## src/rtl/led_trace_monitor.sv

```systemverilog
// led_trace_monitor: holds the core in reset for RST_HOLD cycles, then timestamps
// every status-bus change into a drainable FIFO and flags pass, watchdog timeout and overflow.
module led_trace_monitor #(
   parameter int WIDTH = 4,
   parameter int DEPTH = 8,
   parameter int TS_W = 16,
   parameter int RST_HOLD = 4,
   parameter int TIMEOUT = 1000,
   parameter logic [WIDTH-1:0] PASS_VALUE = {WIDTH{1'b1}}
) (
   input  logic                  clk,
   input  logic                  rst,
   output logic                  dut_rst_n,
   input  logic [WIDTH-1:0]      status_in,
   output logic                  ev_valid,
   input  logic                  ev_ready,
   output logic [TS_W+WIDTH-1:0] ev_data,
   output logic                  overflow,
   output logic                  timeout,
   output logic                  pass,
   output logic [TS_W-1:0]       cycle_count
);
   localparam int AW = $clog2(DEPTH);
   localparam int HW = RST_HOLD > 1 ? $clog2(RST_HOLD) : 1;
   localparam int IW = TIMEOUT > 0 ? $clog2(TIMEOUT + 1) : 1;
   localparam int EW = TS_W + WIDTH;

   typedef enum logic [1:0] {HOLD, RUN, DONE, TOUT} state_t;

   state_t            state, state_d;
   logic [HW-1:0]     hold_cnt;
   logic [IW-1:0]     idle_cnt;
   logic [WIDTH-1:0]  prev_status;
   logic              first;
   logic [EW-1:0]     mem [DEPTH];
   logic [AW:0]       wr_ptr, rd_ptr;
   logic              running, hold_done, push, is_pass, expire;
   logic              empty, full, pop, do_write, drop;

   always_comb begin
      running   = state == RUN;
      hold_done = state == HOLD && hold_cnt == HW'(RST_HOLD - 1);
      push      = running && (first || status_in != prev_status);
      is_pass   = running && status_in == PASS_VALUE;
      expire    = running && TIMEOUT != 0 && !push &&
                  ({1'b0, idle_cnt} + 1'b1) == (IW + 1)'(TIMEOUT);
      empty     = wr_ptr == rd_ptr;
      full      = (wr_ptr ^ rd_ptr) == {1'b1, {AW{1'b0}}};
      pop       = !empty && ev_ready;
      do_write  = push && (!full || pop);
      drop      = push && full && !pop;
      state_d   = hold_done ? RUN : is_pass ? DONE : expire ? TOUT : state;
      ev_valid  = !empty;
      ev_data   = empty ? '0 : mem[rd_ptr[AW-1:0]];
   end

   always_ff @(posedge clk) begin
      if (!rst) begin
         state       <= HOLD;
         dut_rst_n   <= 1'b0;
         hold_cnt    <= '0;
         idle_cnt    <= '0;
         prev_status <= '0;
         first       <= 1'b0;
         wr_ptr      <= '0;
         rd_ptr      <= '0;
         overflow    <= 1'b0;
         timeout     <= 1'b0;
         pass        <= 1'b0;
         cycle_count <= '0;
      end else begin
         state     <= state_d;
         first     <= hold_done;
         dut_rst_n <= dut_rst_n | hold_done;
         if (state == HOLD)
            hold_cnt <= hold_cnt + 1'b1;
         if (running) begin
            prev_status <= status_in;
            idle_cnt    <= push ? '0 : idle_cnt != '1 ? idle_cnt + 1'b1 : idle_cnt;
         end
         // The count freezes on the edge that leaves RUN so it matches the final event stamp.
         if (running && state_d == RUN && cycle_count != '1)
            cycle_count <= cycle_count + 1'b1;
         if (do_write)
            wr_ptr <= wr_ptr + 1'b1;
         if (pop)
            rd_ptr <= rd_ptr + 1'b1;
         overflow <= overflow | drop;
         pass     <= pass | is_pass;
         timeout  <= timeout | (expire && !is_pass);
      end
   end

   always_ff @(posedge clk)
      if (do_write)
         mem[wr_ptr[AW-1:0]] <= {cycle_count, status_in};
endmodule

```

## config.mk

```make
export PLATFORM = asap7
export DESIGN_NAME = led_trace_monitor
export DESIGN_NICKNAME = d
export VERILOG_FILES = /design/src/rtl/led_trace_monitor.sv
export SDC_FILE = /design/constraint.sdc
export NUM_CORES = 1
export LEC_CHECK = 0
export BUFFER_PORTS_ARGS = -buffer_cell BUFx4_ASAP7_75t_R
export CAP_MARGIN = 10
export CORE_ASPECT_RATIO = 0.5
export CORE_MARGIN = 2.5
export CORE_UTILIZATION = 65
export CORNER = WC
export CTS_CLUSTER_DIAMETER = 8
export DETAILED_ROUTE_END_ITERATION = 12
export PLACE_DENSITY_LB_ADDON = 0.3
export SETUP_SLACK_MARGIN = 30.0
export SLEW_MARGIN = 30
export SYNTH_ARGS = -nofsm -noshare
export SYNTH_HDL_FRONTEND = slang
export SYNTH_SLANG_ARGS = --single-unit
```

## constraint.sdc

```tcl
# times in ps, capacitances in fF
create_clock -name clk -period 1271 [get_ports clk]
set_input_delay 0 -clock clk [delete_from_list [all_inputs] [get_ports clk]]
set_output_delay 0 -clock clk [all_outputs]
set_load 1 [all_outputs]
```

==> flow_summary.rst, run 1 <==
.. list-table::
   :header-rows: 1

   * - Metric
     - Value
   * - TritonCTS clock tree
     - built
   * - Root Driver
     - BUFx4_ASAP7_75t_R
   * - Layout Utilization
     - 0.719
   * - Power density over cell area
     - 2540 nW/um^2
   * - CTS H-tree lvls
     - 1
   * - Share of cells above drive strength 1
     - 0.356
   * - Final wirelength
     - roughly 3000 um
   * - Area of the mapped netlist
     - roughly 150 um^2
   * - CP Class
     - reg -> out
   * - Grt total ovfl
     - 0
   * - Endpoints failing setup
     - 0
   * - Antenna diode count
     - 0
   * - Outcome
     - completed
   * - Die Y-Extent
     - between 15 and 20 um
   * - Dominant combinational cell family by area after synthesis
     - compound AO/OA/AOI/OAI gates
   * - Area after DPL
     - roughly 150 um^2
   * - Worst-path cell with the longest stage delay
     - DFFHQNx3_ASAP7_75t_R
   * - Post-synth top area cell
     - DFFHQNx1_ASAP7_75t_R
   * - Area of the die
     - roughly 410 um^2
   * - Power dissipated by switching net loads
     - around 96 uW
   * - Critical path endpoint category
     - output port
   * - Total via count after detailed routing
     - between 10000 and 15000
   * - HPWL reported at the end of detailed placement
     - 1980 um
   * - Wire length on M2
     - between 1000 and 1500 um
   * - Count of cells resized by post-cts repair
     - 0
   * - Ordered cell list for the critical path
     - BUFx5 > OA211x2 > OR3x1 > OA211x2 > BUFx4
   * - Fraction of registers with async set or reset after synthesis
     - 0
   * - Worst min-delay path startpoint
     - ev_ready
   * - Class of the tightest hold or removal check
     - in -> reg
   * - Horiz. Die Dim
     - between 20 and 30 um
   * - NumNets Final
     - roughly 1200
   * - LEAKAGE
     - approximately 2.3 uW
   * - Fraction of post-synthesis cell area in the top cell type by area
     - 0.416
   * - Number of unique standard cell types used by synthesis
     - 30
   * - Arrival time of the worst setup path
     - between 700 and 800 ps
   * - Placeable core region
     - 218 um^2
   * - M4 WL post-DR
     - between 300 and 400 um
   * - Area overhead of the layout relative to synthesis
     - 6.24%
   * - Min Clock Period, post-route
     - 739 ps
   * - R2R Path Start
     - state[0]
   * - Combinational fraction of design power
     - 0.219
   * - Most frequent cells after synthesis
     - DFFHQNx1_ASAP7_75t_R, NAND2x1_ASAP7_75t_R, OA21x2_ASAP7_75t_R
   * - Slew Limit Headroom
     - 0.270
   * - Slowest stage delay, CP
     - 178 ps
   * - Final estimated routing congestion in global placement
     - ~0.56
   * - Number of port buffers
     - 47
   * - Synthesized-area fraction occupied by and/or/nand/nor cells
     - 0.221
   * - Detailed router's first-iteration violation count
     - 226
   * - # hold bufs at CTS
     - 22
   * - Number of max-capacitance violations reported
     - 0
   * - Most frequent cell after synthesis
     - DFFHQNx1_ASAP7_75t_R
   * - Post-Layout Inst Area
     - between 150 and 200 um^2
   * - Per-instance average area after synthesis
     - ~0.12 um^2
   * - Count of yosys warnings during synthesis
     - 1
   * - Worst endpoint required time
     - approximately 1300 ps
   * - Largest net degree at the start of global routing
     - 71
   * - Post-synthesis compound-gate area fraction
     - 0.255
   * - Clock edge transition at the registers on the reported setup and hold paths
     - around 25 ps
   * - DRC Markers
     - 0
   * - Maximum number of buffers from clock root to sink
     - 3
   * - Clock insertion delay at the later pin of the skew report
     - around 140 ps
   * - Top cells by area in the synthesized netlist
     - DFFHQNx1_ASAP7_75t_R, NAND2x1_ASAP7_75t_R, OA21x2_ASAP7_75t_R, OA211x2_ASAP7_75t_R, AO21x1_ASAP7_75t_R
   * - First-pass GRT wire length
     - between 4000 and 5000 um
   * - Routed wire length per instance
     - between 2 and 2.5 um
   * - Final-report max-slew violation count
     - 0
   * - Flip-flop and latch count after synthesis
     - 210
   * - Aggregate global-route resource usage
     - 0.0833
   * - M3 Routed Length
     - between 1000 and 1500 um
   * - Post-CTS setup-driven buffer insertion count
     - 0
   * - Xor-xnor portion of the synthesized cell area
     - 0.0142
   * - Element type at the critical path start
     - flip-flop
   * - Final worst-path cycle share
     - 0.581
   * - Worst Reg-to-Reg Cells
     - 9
   * - Synthesized netlist cell count
     - approximately 1200
   * - Power Internal
     - about 300 uW
   * - Total negative setup slack
     - 0 ps
   * - Post-detailed-route via-to-cell ratio
     - between 7 and 8
   * - Number of hold violations in the final report
     - 0
   * - Setup slack of the worst register-to-register path
     - 605 ps
   * - Flop pwr share
     - 0.485
   * - Worst hold path endpoint
     - rd_ptr[0]
   * - Via count of the first global-routing pass
     - between 9000 and 10000
   * - Terminus of the critical flop-to-flop path
     - mem[4][4]
   * - Sequential share of the synthesized area
     - 0.416
   * - Peak clock frequency supported by timing
     - between 1000 and 1500 MHz
   * - Total number of placement rows
     - 38
   * - Peak VDD IR
     - around 1.5 mV
   * - CP Max Fanout
     - 70
   * - Clock buffers created by TritonCTS
     - 23
   * - Count of TritonRoute iterations in the first routing pass
     - 4
   * - # clock sinks
     - 210
   * - Power consumption
     - roughly 400 uW
   * - Adder-cell share of the synthesized area
     - 0
   * - Initial Utilization
     - 0.676
   * - Io pins
     - 48
   * - Switching part of the total
     - 0.241
   * - Number of nets produced by synthesis
     - about 1200
   * - Most used flip-flop cell after synthesis
     - DFFHQNx1_ASAP7_75t_R
   * - Post-route clock skew
     - approximately 12 ps
   * - Post-route ant nets
     - 0
   * - RSZ-0062 raised after global routing
     - no
   * - Most common cell type on the critical path
     - OA211x2_ASAP7_75t_R
   * - Worst slew pin tran
     - 234 ps
   * - Post-Layout Cell Count
     - approximately 1300
   * - Worst Hold Path Cells
     - 6
   * - # placed instances
     - approximately 1200
   * - Clock network fraction of design power
     - 0.297
area by class of cell:
| cell class | count | area, um^2 |
|---|---|---|
| Clock inverter | 1 | 0.0729 |
| Multi-Input combinational cell | 739 | 72.2 |
| Tap cell | 76 | 2.22 |
| Clock buffer | 41 | 5.77 |
| Sequential cell | 210 | 61.3 |
| Fill cell | 1081 | 61.3 |
| Timing Repair Buffer | 98 | 9.35 |
| Inverter | 127 | 5.60 |
placed cells by master (no fill, tap or decap), types with 2 or more instances in the layout:
cell / Yosys / routed
DFFHQNx3_ASAP7_75t_R: 0 / 2
AND4x1_ASAP7_75t_R: 11 / 11
BUFx4f_ASAP7_75t_R: 0 / 11
NOR3x1_ASAP7_75t_R: 4 / 4
AO21x1_ASAP7_75t_R: 112 / 112
DFFHQNx1_ASAP7_75t_R: 210 / 208
OR2x2_ASAP7_75t_R: 4 / 4
XNOR2x2_ASAP7_75t_R: 6 / 6
OA211x2_ASAP7_75t_R: 87 / 87
NAND2x1_ASAP7_75t_R: 203 / 203
BUFx8_ASAP7_75t_R: 0 / 20
XOR2x2_ASAP7_75t_R: 7 / 7
AND5x1_ASAP7_75t_R: 4 / 4
OR4x1_ASAP7_75t_R: 5 / 5
OR3x1_ASAP7_75t_R: 28 / 28
INVx1_ASAP7_75t_R: 127 / 124
OR5x1_ASAP7_75t_R: 2 / 2
INVx2_ASAP7_75t_R: 0 / 3
BUFx4_ASAP7_75t_R: 0 / 50
OA21x2_ASAP7_75t_R: 161 / 161
BUFx10_ASAP7_75t_R: 0 / 5
AND2x2_ASAP7_75t_R: 18 / 18
AND3x1_ASAP7_75t_R: 38 / 38
AND3x2_ASAP7_75t_R: 2 / 2
BUFx2_ASAP7_75t_R: 107 / 39
BUFx3_ASAP7_75t_R: 6 / 11
NOR2x1_ASAP7_75t_R: 34 / 34
BUFx6f_ASAP7_75t_R: 0 / 2
NAND3x1_ASAP7_75t_R: 5 / 5
cells by family (layout without fill, tap and decap cells):
family	Yosys count	after routing
flops	210	210
compound gates	367	367
buf+inv	240	267
xor+xnor	13	13
simple gates	359	359
state kept, by name (all words and copies together) (netlist names), 2 cells and up, named ones only:
signal,flops
cycle_count,16
hold_cnt,2
idle_cnt,10
mem,160
prev_status,4
rd_ptr,4
state,2
wr_ptr,4
worst max-delay path, delay by kind of cell, from the launching register on:
| family | cells | cell delay, ps |
|---|---|---|
| compound gates | 2 | 165 |
| buf+inv | 2 | 155 |
| simple gates | 1 | 46 |
| flops | 1 | 178 |
worst max path at each step:
stage / to / slack [ps] / cells after the start
global placement: mem[2][1] / 590 / 7
detailed placement: mem[2][2] / 580 / 7
CTS: ev_data[1] / 564 / 5
floorplan: cycle_count[3] / 760 / 7
finish: ev_data[1] / 532 / 5
global route: ev_data[1] / 528 / 5
power groups by stage:
stage | Combinational (uW) | Clock [uW] | Sequential (uW)
final | 86.7 | 118 | 192
after global routing | 90.8 | 123 | 193
after CTS | 86.7 | 118 | 192
after detailed placement | 84.6 | 0 | 198
after global placement | 82.6 | 0 | 197
after floorplan | 76.8 | 0 | 196
metrics by stage:
step	worst slack (ps)	hold WS, ps
after global routing	528	6.57
after floorplan	760	53.7
after CTS	564	5.38
after global placement	590	68.0
after detailed placement	580	68.5
final	532	10.7
layer usage:
| metal | part of all wire | global-route usage | vias to the layer above |
|---|---|---|---|
| M2 | 0.37 | 0.201 | 5514 |
| M6 | 0 | 0 | 0 |
| M7 | 0 | 0 | - |
| M5 | 0.022 | 0.0112 | 0 |
| M4 | 0.12 | 0.0188 | 88 |
| M3 | 0.49 | 0.171 | 644 |
| M1 | - | - | 3953 |
Note: power is estimated with default switching activity, not from simulation.
==> inputs of run 2 (changes only) <==
--- a/config.mk
+++ b/config.mk
@@ -9,7 +9,7 @@
 export CAP_MARGIN = 10
 export CORE_ASPECT_RATIO = 0.5
 export CORE_MARGIN = 2.5
-export CORE_UTILIZATION = 65
+export CORE_UTILIZATION = 62
 export CORNER = WC
 export CTS_CLUSTER_DIAMETER = 8
 export DETAILED_ROUTE_END_ITERATION = 12
==> constraint.sdc (replaced) <==
# times in ps, capacitances in fF
create_clock -name clk -period 700 [get_ports clk]
set_input_delay 0 -clock clk [delete_from_list [all_inputs] [get_ports clk]]
set_output_delay 0 -clock clk [all_outputs]
set_load 1 [all_outputs]
==> run 2 against run 1 <==
  * Sequential share of layout area grew 0.42 points
  * Combinational power grew 82%
  * Critical path type is now reg -> reg
  * Register-to-register slack lost 550 ps
  * Clock power grew 60%
  * Sequential power grew 81%
  * Setup slack lost 470 ps
  * Non-clock buffer count shrank 3
==> flow_summary.rst, run 2 (synthesis gave the netlist of run 1 again) <==
.. list-table::
   :header-rows: 1

   * - Metric
     - Value
   * - Io pins
     - 48 (unchanged)
   * - Switching part of the total
     - 0.246 (+0.00474)
   * - Area overhead of the layout relative to synthesis
     - 5.11%
   * - Routed wire length per instance
     - 2.30 um (-0.19%)
   * - Final-report max-slew violation count
     - 0 (unchanged)
   * - Flop pwr share
     - 0.500 (+0.015)
   * - Via count of the first global-routing pass
     - 8868 (-2.1%)
   * - Post-detailed-route via-to-cell ratio
     - 7.99 (+1.2%)
   * - Horiz. Die Dim
     - 26.8 um (+1.9%)
   * - Worst slew pin tran
     - 220 ps (-13.3 ps)
   * - Number of filler instances in the final layout
     - 1139 (+5.4%)
   * - RSZ-0062 raised after global routing
     - no
   * - Maximum number of buffers from clock root to sink
     - 3 (unchanged)
   * - Most common cell after layout, fill and taps aside
     - DFFHQNx1_ASAP7_75t_R
   * - Post-route ant nets
     - 0 (unchanged)
   * - Root Driver
     - BUFx8_ASAP7_75t_R
   * - Critical path endpoint category
     - flip-flop
   * - Worst slack, placed
     - 67.1 ps (-513 ps)
   * - Detailed router's first-iteration violation count
     - 213 (-5.8%)
   * - Combinational fraction of design power
     - 0.228 (+0.009)
   * - Worst Hold Margin
     - 5.29 ps (-5.38 ps)
   * - Power density over cell area
     - 4480 nW/um^2 (+77%)
   * - Total via count after detailed routing
     - 10100 (-0.70%)
   * - Class of the tightest hold or removal check
     - in -> reg
   * - CP Class
     - reg -> reg
   * - Count of TritonRoute iterations in the first routing pass
     - 4 (unchanged)
   * - Multi-input logic area
     - 72.2 um^2 (unchanged)
   * - Min Clock Period, post-route
     - 643 ps
   * - CTS H-tree lvls
     - 1 (unchanged)
   * - Area after DPL
     - 148 um^2 (-0.22%)
   * - Total number of placement rows
     - 39 (+2.6%)
   * - TritonCTS clock tree
     - built
   * - Clock insertion delay at the later pin of the skew report
     - 113 ps (-26 ps)
   * - Outcome
     - completed
   * - Endpoints failing setup
     - 0 (unchanged)
   * - Clock network fraction of design power
     - 0.272 (-0.025)
   * - Flip-flop count of the largest register after layout
     - 160 (unchanged)
   * - Peak VDD IR
     - 3.80 mV (+150%)
   * - Post-route clock skew
     - 11.0 ps (-0.646 ps)
   * - Die Y-Extent
     - 15.9 um (+1.6%)
   * - Placeable core region
     - 229 um^2 (+5.0%)
   * - Post-CTS setup-driven buffer insertion count
     - 0 (unchanged)
   * - Number of hold violations in the final report
     - 0 (unchanged)
   * - Power dissipated by switching net loads
     - 170 uW (+78%)
   * - Final wirelength
     - 2920 um (-2.0%)
   * - Clock edge transition at the registers on the reported setup and hold paths
     - 25 ps (about the same)
   * - Slew Limit Headroom
     - 0.311 (+0.0415)
   * - Aggregate global-route resource usage
     - 0.0793 (-0.00409)
   * - Number of max-capacitance violations reported
     - 0 (unchanged)
   * - Largest net degree at the start of global routing
     - 66 (-7.0%)
   * - Final worst-path cycle share
     - 0.918
   * - Commonest cells after routing, fill and taps aside
     - DFFHQNx1_ASAP7_75t_R, NAND2x1_ASAP7_75t_R, OA21x2_ASAP7_75t_R
   * - DRC Markers
     - 0 (unchanged)
   * - Peak clock frequency supported by timing
     - around 1600 MHz
   * - Grt total ovfl
     - 0 (unchanged)
   * - Total negative setup slack
     - 0 ps (unchanged)
   * - Final estimated routing congestion in global placement
     - 0.559 (-0.34%)
   * - Initial Utilization
     - 0.644 (-0.0321)
   * - LEAKAGE
     - 2.25 uW (-0.43%)
   * - Post-Layout Inst Area
     - 155 um^2 (-1.1%)
   * - # clock sinks
     - 210 (unchanged)
   * - CP Max Fanout
     - 33 (-53%)
   * - Area of the die
     - 426 um^2 (+3.6%)
   * - First-pass GRT wire length
     - 4510 um (-2.4%)
   * - Count of cells resized by post-cts repair
     - 0 (unchanged)
   * - Power Internal
     - 521 uW (+74%)
   * - Share of cells above drive strength 1
     - 0.341 (-0.0149)
   * - Element type at the critical path start
     - flip-flop
   * - Clock buffers created by TritonCTS
     - 12 (-48%)
   * - Antenna diode count
     - 0 (unchanged)
   * - Layout Utilization
     - 0.677 (-0.0414)
   * - Arrival time of the worst setup path
     - 730 ps (-8 ps)
   * - Number of port buffers
     - 47 (unchanged)
   * - NumNets Final
     - 1192 (-1.2%)
   * - Worst endpoint required time
     - 788 ps (-483 ps)
   * - HPWL reported at the end of detailed placement
     - 1950 um (-1.5%)
   * - Worst setup slack after layout
     - 57.5 ps (-475 ps)
   * - Sequential Area
     - 61.3 um^2 (unchanged)
## run 2: metrics by stage
step | instances | power (uW)
6_report | 1268 | 693
5_1_grt | 1268 | 711
4_1_cts | 1259 | 692
3_5_place_dp | 1228 | 511
3_3_place_gp | 1228 | 508
2_1_floorplan | 1189 | 493
## run 2: layout make-up
class | count | share of cell area
multi-input cells | 739 | 0.466
clock buffers | 17 | 0.0268
well taps | 78 | 0.0147
repair buffers | 95 | 0.0593
clock inverters | 2 | 0.000942
flip-flops and latches | 210 | 0.396
inverters | 127 | 0.0361
## run 2: power groups by stage
stage	Sequential [uW]	Combinational, uW	Clock, uW
2_1_floorplan	355	138	0
3_3_place_gp	357	152	0
3_5_place_dp	357	154	0
4_1_cts	347	156	189
5_1_grt	348	166	197
6_report	347	158	189
## run 2: final timing paths
check,from,end,slack (ps),cells after the start
max reg2reg,wr_ptr[0],mem[1][17],57,9
min,status_in[0],mem[7][0],5,5
max,wr_ptr[0],mem[1][17],57,9
min reg2reg,mem[0][1],mem[0][1],98,2
## run 2: per-layer routing
layer  share of wire  routed length, um  vias up  global-route usage
M7                 0                  0        -                   0
M5             0.023                 66        0              0.0105
M3              0.47               1370      634               0.159
M2              0.40               1160     5516               0.196
M4              0.11                330       65              0.0158
M1                 -                  -     3913                   -
M6                 0                  0        0                   0
## run 2: worst max-delay path: stages, from the launching register on
cell	delay, ps
DFFHQNx1_ASAP7_75t_R	118
XOR2x2_ASAP7_75t_R	61
NOR3x1_ASAP7_75t_R	31
AOI221x1_ASAP7_75t_R	56
BUFx3_ASAP7_75t_R	52
BUFx3_ASAP7_75t_R	36
BUFx2_ASAP7_75t_R	58
NAND2x1_ASAP7_75t_R	39
BUFx3_ASAP7_75t_R	88
OA21x2_ASAP7_75t_R	61
## run 2: what timing repair did
action,4_1_cts,5_1_grt
endpoints found under the setup margin,0,0
hold buffers,12,0
hold endpoints to repair,66,0
